[config.mk]
export PLATFORM = asap7
export DESIGN_NAME = uart_byte_fifo
export DESIGN_NICKNAME = d
export VERILOG_FILES = /design/src/rtl/uart_byte_fifo.sv
export SDC_FILE = /design/constraint.sdc
export NUM_CORES = 1
export LEC_CHECK = 0
export BUFFER_PORTS_ARGS = -buffer_cell BUFx2_ASAP7_75t_R
export CELL_PAD_IN_SITES_DETAIL_PLACEMENT = 1
export CELL_PAD_IN_SITES_GLOBAL_PLACEMENT = 2
export CORE_ASPECT_RATIO = 1.75
export CORE_MARGIN = 2.5
export CORE_UTILIZATION = 40
export CORNER = TC
export DETAILED_ROUTE_END_ITERATION = 7
export MAX_ROUTING_LAYER = M5
export PLACE_DENSITY_LB_ADDON = 0.1
export SLEW_MARGIN = 20
export SYNTH_ARGS = -nofsm -noshare
export SYNTH_HDL_FRONTEND = slang
export SYNTH_SLANG_ARGS = --single-unit
[constraint.sdc]
# times in ps, capacitances in fF
create_clock -name sys_clk -period 446 [get_ports sys_clk]
set_input_delay 22.3 -clock sys_clk [delete_from_list [all_inputs] [get_ports sys_clk]]
set_output_delay 22.3 -clock sys_clk [all_outputs]
set_load 1 [all_outputs]
[src/rtl/uart_byte_fifo.sv]
// uart_byte_fifo: circular byte FIFO between the UART receiver and transmitter.
// Received bytes are absorbed on the receiver's done pulse. A read-side FSM
// hands them one at a time to the transmitter, using its busy flag as handshake.
// Optional feature: define UART_FIFO_OVF_CNT_EN to add ovf_cnt, an 8-bit
// saturating count of dropped bytes that is cleared only by reset.
module uart_byte_fifo #(
   parameter int DATA_W     = 8,
   parameter int DEPTH_LOG2 = 4
) (
   input  logic                sys_clk,
   input  logic                sys_rst_n,
   input  logic                rx_done,
   input  logic [DATA_W-1:0]   rx_data,
   input  logic                tx_busy,
   output logic                tx_en,
   output logic [DATA_W-1:0]   tx_data,
   output logic [DEPTH_LOG2:0] fifo_cnt,
   output logic                full,
   output logic                empty,
   output logic                overflow
`ifdef UART_FIFO_OVF_CNT_EN
   ,
   output logic [7:0]          ovf_cnt
`endif
);

   localparam int DEPTH = 1 << DEPTH_LOG2;
   localparam logic [DEPTH_LOG2:0] DEPTH_CNT = (DEPTH_LOG2 + 1)'(DEPTH);

   typedef enum logic [2:0] {
      S_IDLE,
      S_LOAD,
      S_FIRE,
      S_WAIT_BUSY,
      S_WAIT_DONE
   } state_e;

   state_e                state_q, state_d;
   logic [1:0]            timer_q, timer_d;
   logic [DEPTH_LOG2-1:0] wr_ptr_q, wr_ptr_d;
   logic [DEPTH_LOG2-1:0] rd_ptr_q, rd_ptr_d;
   logic [DEPTH_LOG2:0]   cnt_q, cnt_d;
   logic [DATA_W-1:0]     tx_data_q, tx_data_d;
   logic                  overflow_q, overflow_d;
   logic [DATA_W-1:0]     mem_q [DEPTH];

   logic pop;
   logic wr_en;
   logic drop;

   // Status comes from the registered count, so it never depends on this cycle's inputs.
   assign full  = (cnt_q == DEPTH_CNT);
   assign empty = (cnt_q == '0);

   // A pop makes room on the same edge, so a write while full is still accepted then.
   assign pop   = (state_q == S_IDLE) && !empty && !tx_busy;
   assign wr_en = rx_done && (!full || pop);
   assign drop  = rx_done && full && !pop;

   assign tx_data  = tx_data_q;
   assign fifo_cnt = cnt_q;
   assign overflow = overflow_q;

   // Next pointers, occupancy, output byte and overflow flag.
   // NOTE: combinational blocks use blocking '=' with every output defaulted
   // first (no latches); clocked blocks use non-blocking '<=' only.
   always_comb begin
      wr_ptr_d   = wr_ptr_q;
      rd_ptr_d   = rd_ptr_q;
      cnt_d      = cnt_q;
      tx_data_d  = tx_data_q;
      overflow_d = drop;
      if (wr_en) begin
         wr_ptr_d = wr_ptr_q + 1'b1;
      end
      if (pop) begin
         rd_ptr_d  = rd_ptr_q + 1'b1;
         tx_data_d = mem_q[rd_ptr_q];
      end
      if (wr_en && !pop) begin
         cnt_d = cnt_q + 1'b1;
      end else if (pop && !wr_en) begin
         cnt_d = cnt_q - 1'b1;
      end
   end

   // Read-side handshake FSM: one byte in flight, with lost-busy recovery.
   always_comb begin
      state_d = state_q;
      timer_d = timer_q;
      tx_en   = 1'b0;
      unique case (state_q)
         S_IDLE: begin
            if (pop) state_d = S_LOAD;
         end
         S_LOAD: begin
            state_d = S_FIRE;
         end
         S_FIRE: begin
            tx_en   = 1'b1;
            timer_d = '0;
            state_d = S_WAIT_BUSY;
         end
         S_WAIT_BUSY: begin
            if (tx_busy) begin
               state_d = S_WAIT_DONE;
            end else if (timer_q == 2'd3) begin
               state_d = S_IDLE;
            end else begin
               timer_d = timer_q + 1'b1;
            end
         end
         S_WAIT_DONE: begin
            if (!tx_busy) state_d = S_IDLE;
         end
         default: begin
            state_d = S_IDLE;
         end
      endcase
   end

   // Control and status registers.
   always_ff @(posedge sys_clk or negedge sys_rst_n) begin
      if (!sys_rst_n) begin
         state_q    <= S_IDLE;
         timer_q    <= '0;
         wr_ptr_q   <= '0;
         rd_ptr_q   <= '0;
         cnt_q      <= '0;
         tx_data_q  <= '0;
         overflow_q <= 1'b0;
      end else begin
         state_q    <= state_d;
         timer_q    <= timer_d;
         wr_ptr_q   <= wr_ptr_d;
         rd_ptr_q   <= rd_ptr_d;
         cnt_q      <= cnt_d;
         tx_data_q  <= tx_data_d;
         overflow_q <= overflow_d;
      end
   end

   // Byte storage.
   // NOTE: the RAM has no reset. Clearing the pointers and count already
   // discards its contents, and a reset here would stop it mapping onto RAM.
   always_ff @(posedge sys_clk) begin
      if (wr_en) mem_q[wr_ptr_q] <= rx_data;
   end

`ifdef UART_FIFO_OVF_CNT_EN
   logic [7:0] ovf_cnt_q, ovf_cnt_d;

   // Saturating count of dropped bytes.
   always_comb begin
      ovf_cnt_d = ovf_cnt_q;
      if (drop && (ovf_cnt_q != 8'hFF)) ovf_cnt_d = ovf_cnt_q + 1'b1;
   end

   // Dropped-byte counter register, cleared only by reset.
   always_ff @(posedge sys_clk or negedge sys_rst_n) begin
      if (!sys_rst_n) ovf_cnt_q <= '0;
      else            ovf_cnt_q <= ovf_cnt_d;
   end

   assign ovf_cnt = ovf_cnt_q;
`endif

endmodule
==> results of run 1 <==
[power breakdown]
| part | leakage (nW) | switching [W] | internal (W) | total, W |
|---|---|---|---|---|
| clock | 11.2 | 0.000182 | 0.000325 | 0.000507 |
| combinational | 50.5 | 0.000437 | 0.000525 | 0.000962 |
| sequential | 33.7 | 0.000168 | 0.000765 | 0.000933 |
| total | 95.5 | 0.000787 | 0.00161 | 0.00240 |
[registers in the layout, summed over array words and instances (netlist names)]
signal,cells
overflow,1
tx_data,8
timer_q,2
state_q,3
fifo_cnt,5
wr_ptr_q,4
rd_ptr_q,4
mem_q,128
[path summary, 6_finish.rpt]
kind	startpoint	to	slack, ps	cells after the start
worst max-delay path	fifo_cnt[2]	fifo_cnt[3]	67	8
worst min-delay path	tx_busy	state_q[0]	4	4
worst max register to register	fifo_cnt[2]	fifo_cnt[3]	67	8
worst min register to register	mem_q[12][2]	mem_q[12][2]	65	2
max in group asynchronous	sys_rst_n	tx_data[5]	397	4
min in group asynchronous	sys_rst_n	overflow	9	4
[synthesized netlist by cell type, types with 4 or more instances]
library cell,count
AOI21x1,4
AO211x2,15
DFFASRHQNx1,27
XNOR2x2,10
AO21x2,6
OA21x2,132
OR3x1,24
NAND2x1,141
OA211x2,18
AO21x1,54
BUFx3,14
AND2x2,53
DFFHQNx1,128
NOR2x1,9
AOI22x1,8
OAI22x1,8
AND3x1,12
BUFx6f,8
OAI21x1,4
AO221x1,16
INVx1,47
BUFx2,32
[routing by layer]
layer,vias to the layer above,global-route usage [%]
M7,-,-
M6,0,-
M5,0,1.27
M4,21,1.87
M3,165,15.0
M2,4001,13.3
M1,2711,-
[cell families after synthesis]
| family | after synthesis | share of synthesized area [%] |
|---|---|---|
| AO/OA/AOI/OAI | 266 | 27.6 |
| AND/OR/NAND/NOR | 250 | 20.4 |
| flip-flops | 155 | 43.5 |
| buffers and inverters | 105 | 6.66 |
| XOR/XNOR | 10 | 1.47 |
| adder cells (fa/ha/maj) | 2 | 0.307 |
| other | 1 | 0.0400 |
[stage by stage]
step / instances / worst slack [ps] / cell area, µm²
floorplan: 815 / 84.5 / 110
global placement: 950 / 79.3 / 112
detailed placement: 950 / 73.4 / 112
CTS: 997 / 70.9 / 121
global route: 997 / 57.3 / 121
finish: 997 / 66.8 / 121
[layout make-up]
type,instances,area [µm²]
fillers,1622,147
multi-input cells,528,54.4
flip-flops and latches,155,47.6
clock buffers,24,6.75
well taps,160,4.67
repair buffers,45,3.37
inverters,50,2.30
tie cells,27,1.18
clock inverters,8,0.627
[worst max-delay path, stage by stage, from the launching register on]
cell and delay (ps):
DFFASRHQNx1 84, AND4x2 54, NAND2x2 17, OA211x2 52
MAJx2 36, FAx1 37, NOR3x1 29, AOI21x1 20
XNOR2x2 27
[cells in the final DEF, fill, tap and decap left out, types with 2 or more instances in the layout]
cell	netlist	final
NAND2x1	141	141
OA21x2	132	132
DFFHQNx1	128	128
AO21x1	54	54
AND2x2	53	53
INVx1	47	46
BUFx2	32	44
DFFASRHQNx1	27	27
TIEHIx1	1	27
OR3x1	24	24
OA211x2	18	18
AO221x1	16	16
BUFx16f	0	16
AO211x2	15	15
AND3x1	12	12
XNOR2x2	10	10
NOR2x1	9	9
AOI22x1	8	8
OAI22x1	8	8
AO21x2	6	6
INVx3	0	6
AOI21x1	4	4
OAI21x1	4	4
BUFx8	0	4
INVx2	2	3
OR2x2	3	3
OR4x1	3	3
BUFx10	0	2
==> flow_summary_export.csv, run 1 <==
group,metric,value,unit
synthesis,yosys_warnings,1,
detailed_routing,dr_wl_m4,115,µm
clock_tree,insertion_delay,80,ps
pwr,power.total,0.00240,W
placement,dpl.hpwl,1.67,mm
floorplanning,initial_utilization,40.7,%
timing,slew_headroom,35.3,%
detailed_routing,wl_per_cell,2.55,µm
detailed_routing,drtIter0Drc,110,
pwr,ir_drop,4370,µV
pwr,cellLeakagePower,95.5,nW
clock_tree,path_clk_slew,13,ps
synthesis,netlist_top_cells_area,"DFFHQNx1 34%, OA21x2 12%, NAND2x1 11%",
synthesis,ys_seq_area_share,43.5,%
synthesis,syn_area,109,µm²
timing,holdWs,4.16,ps
global_route,grt_pass1_wl,3.83,mm
floorplanning,core-area,268,µm²
clock_tree,cts_resized,0,
final_layout,fin_util,45.0,%
synthesis,yosysTopAreaCell,"DFFHQNx1",
detailed_routing,drtAntennaViolNets,0,
global_route,grt-ovfl-total,0,
timing,worstMarginPinSlew,207,ps
worst_setup_path,critPathLaunchType,"flip-flop",
floorplanning,die_x,17.5,µm
timing,fin_worst_skew,7.38,ps
timing,setup_viol,0,
final_layout,drive_gt1_share,38.6,%
pwr,power.density,19900,nW/µm²
placement,portBuffers,28,
global_route,grt_use_total,8.57,%
clock_tree,postCtsSetupBuffers,0,
worst_hold_path,hp-class,"primary input to flip-flop",
status,status,"completed",
detailed_routing,wirelength,2.55,mm
detailed_routing,remaining_drc_errors,0,
final_layout,antenna_cells,0,
detailed_routing,via_count,6898,
synthesis,synthCells,789,
final_layout,nets,837,
detailed_routing,dr.pass1.iters,4,
worst_setup_path,cp_max_fo,6,
detailed_routing,drt-m2-wl,968,µm
clock_tree,cts.sink_count,155,
global_route,grt_max_degree,83,
clock_tree,cts_hold_buf,15,
final_layout,area_growth,10.6,%
floorplanning,fp-row-count,80,
timing,fmax,2640,MHz
detailed_routing,highest_layer,"M5",
placement,gp_congestion,0.623,
timing,maxSlewViolCount,0,
timing,rsz0062_at_grt,"no",
detailed_routing,routed_via_density,6.92,
synthesis,avgSynthCellArea,0.139,µm²
timing,fin_crit,379,ps
global_route,grt_pass1_vias,6733,
timing,finalCritPeriodShare,85.0,%
synthesis,synth.distinct_cells,36,
detailed_routing,dr_wl_m3,1.43,mm
synthesis,async_flop_share,17.4,%
synthesis,synth-seq-cells,155,
clock_tree,clock_path_buffers,2,
floorplanning,die_area,470,µm²
run,drv_cap,0,
worst_setup_path,cp.arrival,437,ps
worst_setup_path,criticalPathCategory,"flip-flop to flip-flop",
synthesis,synthFlopType,"DFFHQNx1",
clock_tree,cts_buffers,17,
clock_tree,ctsRootBufferMaster,"BUFx8",
clock_tree,htree_levels,4,
timing,setup_tns,0,ps
clock_tree,tritoncts,"built",
synthesis,netlist.area_leader.share,34.2,%
timing,hold_viol,0,
floorplanning,io_pins,29,
floorplanning,die-height,26.9,µm
worst_setup_path,required,504,ps
worst_setup_path,end_kind,"flip-flop",
Note: power is estimated with default switching activity, not from simulation.
==> run 2: changes to the inputs <==
==> constraint.sdc (replaced) <==
# times in ps, capacitances in fF
create_clock -name sys_clk -period 400 [get_ports sys_clk]
set_input_delay 20 -clock sys_clk [delete_from_list [all_inputs] [get_ports sys_clk]]
set_output_delay 20 -clock sys_clk [all_outputs]
set_load 2 [all_outputs]
==> run 2 against run 1 <==
  * Power rose by 13%
  * Clock power increased by 13%
  * Setup slack got worse by 18 ps
  * Die area is the same
  * Critical path type unchanged
  * Largest power group unchanged
  * Highest routed layer unchanged
==> flow_summary_export.csv, run 2 (synthesis results as in run 1) <==
group,metric,value,unit
status,status,"completed",
clock_tree,cts.sink_count,155,
final_layout,antenna_cells,0,
floorplanning,fp-row-count,80,
final_layout,final_cell_mix,"141 x NAND2x1, 132 x OA21x2, 128 x DFFHQNx1",
worst_setup_path,criticalPathCategory,"flip-flop to flip-flop",
clock_tree,htree_levels,4,
timing,worstMarginPinSlew,178,ps
worst_setup_path,required,466,ps
clock_tree,cts_resized,0,
detailed_routing,wirelength,2.53,mm
timing,fin_crit,352,ps
detailed_routing,dr.pass1.iters,4,
worst_setup_path,reg2reg_from,"fifo_cnt[3]",
placement,gp_congestion,0.619,
final_layout,area_growth,11.4,%
final_layout,regMostFlops,"mem_q",
timing,setup_ws,48.3,ps
clock_tree,tritoncts,"built",
global_route,grt_pass1_wl,3.86,mm
pwr,power.density,22300,nW/µm²
clock_tree,path_clk_slew,13,ps
global_route,grt_max_degree,83,
floorplanning,initial_utilization,40.7,%
detailed_routing,wl_per_cell,2.52,µm
detailed_routing,routed_via_density,6.96,
detailed_routing,drtIter0Drc,102,
global_route,grt-ovfl-total,0,
floorplanning,io_pins,29,
floorplanning,die_area,470,µm²
final_layout,largest_register_ffs,128,
global_route,m3_usage,14.9,%
global_route,grt_use_total,8.61,%
worst_hold_path,hp-class,"primary input to async pin",
timing,hold_viol,0,
run,drv_cap,0,
timing,finalCritPeriodShare,87.9,%
timing,setup_viol,0,
placement,portBuffers,28,
worst_setup_path,critPathLaunchType,"flip-flop",
clock_tree,cts_hold_buf,16,
detailed_routing,drtAntennaViolNets,0,
clock_tree,ctsRootBufferMaster,"BUFx8",
detailed_routing,via_count,7006,
floorplanning,die_x,17.5,µm
timing,setup_tns,0,ps
final_layout,drive_gt1_share,39.2,%
clock_tree,cts_buffers,17,
clock_tree,clock_path_buffers,2,
worst_setup_path,end_kind,"flip-flop",
placement,place_ws,50.0,ps
placement,dpl.hpwl,1.71,mm
final_layout,final_common_cell,"NAND2x1",
worst_setup_path,cp_max_fo,5,
clock_tree,postCtsSetupBuffers,0,
timing,maxSlewViolCount,0,
global_route,use_m4,1.65,%
timing,fmax,2840,MHz
pwr,ir_drop,5590,µV
detailed_routing,remaining_drc_errors,0,
pwr,cellLeakagePower,96.6,nW
worst_setup_path,worstSetupStartpoint,"fifo_cnt[3]",
worst_setup_path,regToRegSetupSlack,48,ps
final_layout,nets,846,
timing,slew_headroom,44.5,%
floorplanning,die-height,26.9,µm
final_layout,fin_util,45.4,%
global_route,grt_pass1_vias,6876,
clock_tree,insertion_delay,83,ps
global_route,use_m2,13.4,%
timing,fin_worst_skew,12.5,ps
global_route,busiest_layer,"M3",
timing,rsz0062_at_grt,"no",
floorplanning,core-area,268,µm²
worst_setup_path,cp.arrival,418,ps
==> run 2: cell count changes in the layout (fill, tap and decap cells not counted) <==
cell    change
BUFx3       +7
BUFx2       +3
BUFx8       -3
BUFx24      +1
BUFx4f      +1
INVx3       +1
INVx4       -1
==> run 2: worst paths after layout <==
path / to / cells after the start
max: fifo_cnt[3] / 8
min: overflow / 4
max reg2reg: fifo_cnt[3] / 8
min reg2reg: mem_q[14][3] / 2
max in group asynchronous: tx_data[7] / 4
min in group sys_clk: mem_q[10][6] / 3
==> run 2: layout make-up <==
| cell class | count | area, µm² |
|---|---|---|
| flip-flops and latches | 155 | 47.6 |
| multi-input cells | 528 | 54.4 |
| tie cells | 27 | 1.18 |
| clock buffers | 24 | 6.85 |
| inverters | 50 | 2.30 |
| repair buffers | 54 | 4.13 |
| fillers | 1629 | 147 |
| well taps | 160 | 4.67 |
| clock inverters | 8 | 0.612 |
==> run 2: per-stage QoR <==
step | hold slack [ps] | total power (W) | std cells | instance area, µm²
global route | 1.28 | 0.00281 | 1006 | 122
global placement | 43.0 | 0.00214 | 957 | 113
detailed placement | 43.8 | 0.00215 | 957 | 113
CTS | 1.64 | 0.00273 | 1005 | 122
finish | 1.31 | 0.00271 | 1006 | 122
floorplan | -1.16 | 0.00200 | 815 | 110
==> run 2: critical path: stages, from the launching register on <==
cell and delay (ps):
DFFASRHQNx1 69, AND4x2 49, NAND2x2 17, OA211x2 51, MAJx2 35, FAx1 35, NOR3x1 27, AOI21x1 22
XNOR2x2 27
==> run 2: power breakdown <==
| group | switching, W | internal, W | total, W |
|---|---|---|---|
| combinational | 0.000508 | 0.000597 | 0.00110 |
| sequential | 0.000177 | 0.000852 | 0.00103 |
| clock | 0.000204 | 0.000370 | 0.000574 |
==> run 2: per-layer routing <==
metal | vias to the layer above | wire length [µm]
M3 | 224 | 1380
M7 | - | 0
M6 | 0 | 0
M4 | 26 | 108
M1 | 2729 | -
M2 | 4027 | 991
M5 | 0 | 56
==> run 3: changes to the inputs <==
- CORE_ASPECT_RATIO: 1.75 -> unset
- MAX_ROUTING_LAYER: M5 -> unset
- SLEW_MARGIN: 20 -> unset
==> run 3 against run 2 <==
  * Register-to-register slack worse by 4 ps
  * Routed wire length down 2.3%
  * Clock skew down 4.4 ps
  * First-iteration DRC count up 3.9%
  * Clock power down 17%
  * Sequential share of layout area up 0.64 points
  * Via count up 0.94%
  * Count of clock-buffer cells in the layout unchanged
  * Sequential power about the same
  * Design area down 1.6%
==> flow_summary_export.csv, run 3 (synthesis results as in run 1) <==
group,metric,value,unit
final_layout,fillCellCount,1605,
timing,worstMarginPinSlew,147,ps
floorplanning,io_pins,29,
clock_tree,tritoncts,"built",
timing,setup_viol,0,
floorplanning,die-height,21.5,µm
pwr,power.density,21700,nW/µm²
clock_tree,postCtsSetupBuffers,0,
pwr,power.total,0.00260,W
global_route,grt_max_degree,69,
clock_tree,cts.sink_count,155,
global_route,grt_use_total,6.43,%
detailed_routing,drtAntennaViolNets,0,
timing,hold_viol,0,
timing,fin_worst_skew,8.03,ps
final_layout,area_growth,9.58,%
floorplanning,die_area,463,µm²
timing,slew_headroom,54.1,%
final_layout,largest_register_ffs,128,
final_layout,regMostFlops,"mem_q",
placement,dpl.hpwl,1.61,mm
clock_tree,cts_buffers,17,
run,drv_cap,0,
worst_setup_path,end_kind,"flip-flop",
worst_setup_path,regToRegSetupSlack,45,ps
worst_setup_path,cp.arrival,421,ps
worst_hold_path,hp-class,"primary input to flip-flop",
placement,gp_congestion,0.529,
worst_setup_path,cp_max_fo,6,
detailed_routing,wirelength,2.48,mm
clock_tree,path_clk_slew,19,ps
worst_setup_path,required,465,ps
floorplanning,fp-row-count,60,
clock_tree,ctsRootBufferMaster,"BUFx4",
detailed_routing,wl_per_cell,2.55,µm
final_layout,antenna_cells,0,
timing,fin_crit,355,ps
clock_tree,clock_path_buffers,2,
detailed_routing,via_count,7072,
final_layout,fin_util,44.9,%
final_layout,drive_gt1_share,39.5,%
clock_tree,htree_levels,4,
pwr,ir_drop,8020,µV
worst_setup_path,criticalPathCategory,"flip-flop to flip-flop",
floorplanning,initial_utilization,41.0,%
pwr,cellLeakagePower,94.2,nW
floorplanning,die_x,21.5,µm
detailed_routing,drtIter0Drc,106,
timing,finalCritPeriodShare,88.9,%
timing,rsz0062_at_grt,"no",
timing,maxSlewViolCount,0,
global_route,grt-ovfl-total,0,
floorplanning,core-area,267,µm²
status,status,"completed",
clock_tree,insertion_delay,87,ps
detailed_routing,remaining_drc_errors,0,
global_route,grt_pass1_vias,6619,
final_layout,final_cell_mix,"141 x NAND2x1, 132 x OA21x2, 128 x DFFHQNx1",
worst_setup_path,critPathLaunchType,"flip-flop",
global_route,grt_pass1_wl,3.72,mm
timing,setup_tns,0,ps
placement,portBuffers,28,
detailed_routing,routed_via_density,7.29,
final_layout,final_common_cell,"NAND2x1",
detailed_routing,dr.pass1.iters,4,
timing,fmax,2810,MHz
final_layout,nets,850,
[run 3: changes by cell type in the layout (fill, tap and decap cells not counted), moves of 2 or more]
cell     change
INVx3        -3
BUFx10      +15
BUFx2        +2
BUFx16f     -16
[run 3: worst max-delay path: stages, from the launching register on]
cell,delay [ps]
DFFASRHQNx1,78
NAND2x1,25
OR3x1,39
OA211x2,47
MAJx2,35
FAx1,35
NOR3x1,27
AOI21x1,21
XNOR2x2,26
[run 3: power breakdown]
group / internal (W) / total [W] / switching (W)
Clock: 0.000282 / 0.000474 / 0.000192
Sequential: 0.000849 / 0.00103 / 0.000177
Combinational: 0.000598 / 0.00110 / 0.000501
Total: 0.00173 / 0.00260 / 0.000870
[run 3: final timing paths]
path / cells past startpoint / to / start
worst max-delay path: 8 / fifo_cnt[3] / state_q[0]
worst min-delay path: 3 / mem_q[7][0] / rx_data[0]
worst max register to register: 8 / fifo_cnt[3] / state_q[0]
worst min register to register: 1 / timer_q[1] / timer_q[1]
max in group asynchronous: 5 / rd_ptr_q[3] / sys_rst_n
min in group asynchronous: 5 / timer_q[1] / sys_rst_n
[run 3: timing repair]
| item | 4_1_cts | 5_1_grt |
|---|---|---|
| hold buffers | 17 | 3 |
| endpoints found under the hold margin | 156 | 7 |
| gates resized for setup | 0 | 0 |
[run 3: per-layer routing]
metal | wire (µm) | vias up | GRT usage (%)
M7 | 0 | - | 0
M6 | 0 | 0 | 0
M5 | 43 | 0 | 1.23
M4 | 126 | 28 | 1.67
M3 | 1220 | 225 | 13.1
M2 | 1080 | 4082 | 15.1
M1 | - | 2737 | -
[run 3: area by class of cell]
| type | count | area, µm² | share of cell area (%) |
|---|---|---|---|
| timing repair buffer | 58 | 4.43 | 3.70 |
| inverter | 50 | 2.30 | 1.92 |
| tie | 27 | 1.18 | 0.986 |
| multi-input combinational | 528 | 54.4 | 45.4 |
| tap | 120 | 3.50 | 2.92 |
| clock buffer | 24 | 5.19 | 4.33 |
| sequential | 155 | 47.6 | 39.7 |
| clock inverter | 8 | 1.18 | 0.986 |
[run 3: stage by stage]
stage	area (µm²)	instances	hold WS, ps	worst slack [ps]
final	120	970	3.11	44.5
after global routing	120	970	0.548	31.8
after CTS	120	967	0.112	43.0
after detailed placement	112	918	46.4	50.4
after global placement	112	918	45.7	55.6
after floorplan	110	815	-1.16	38.4
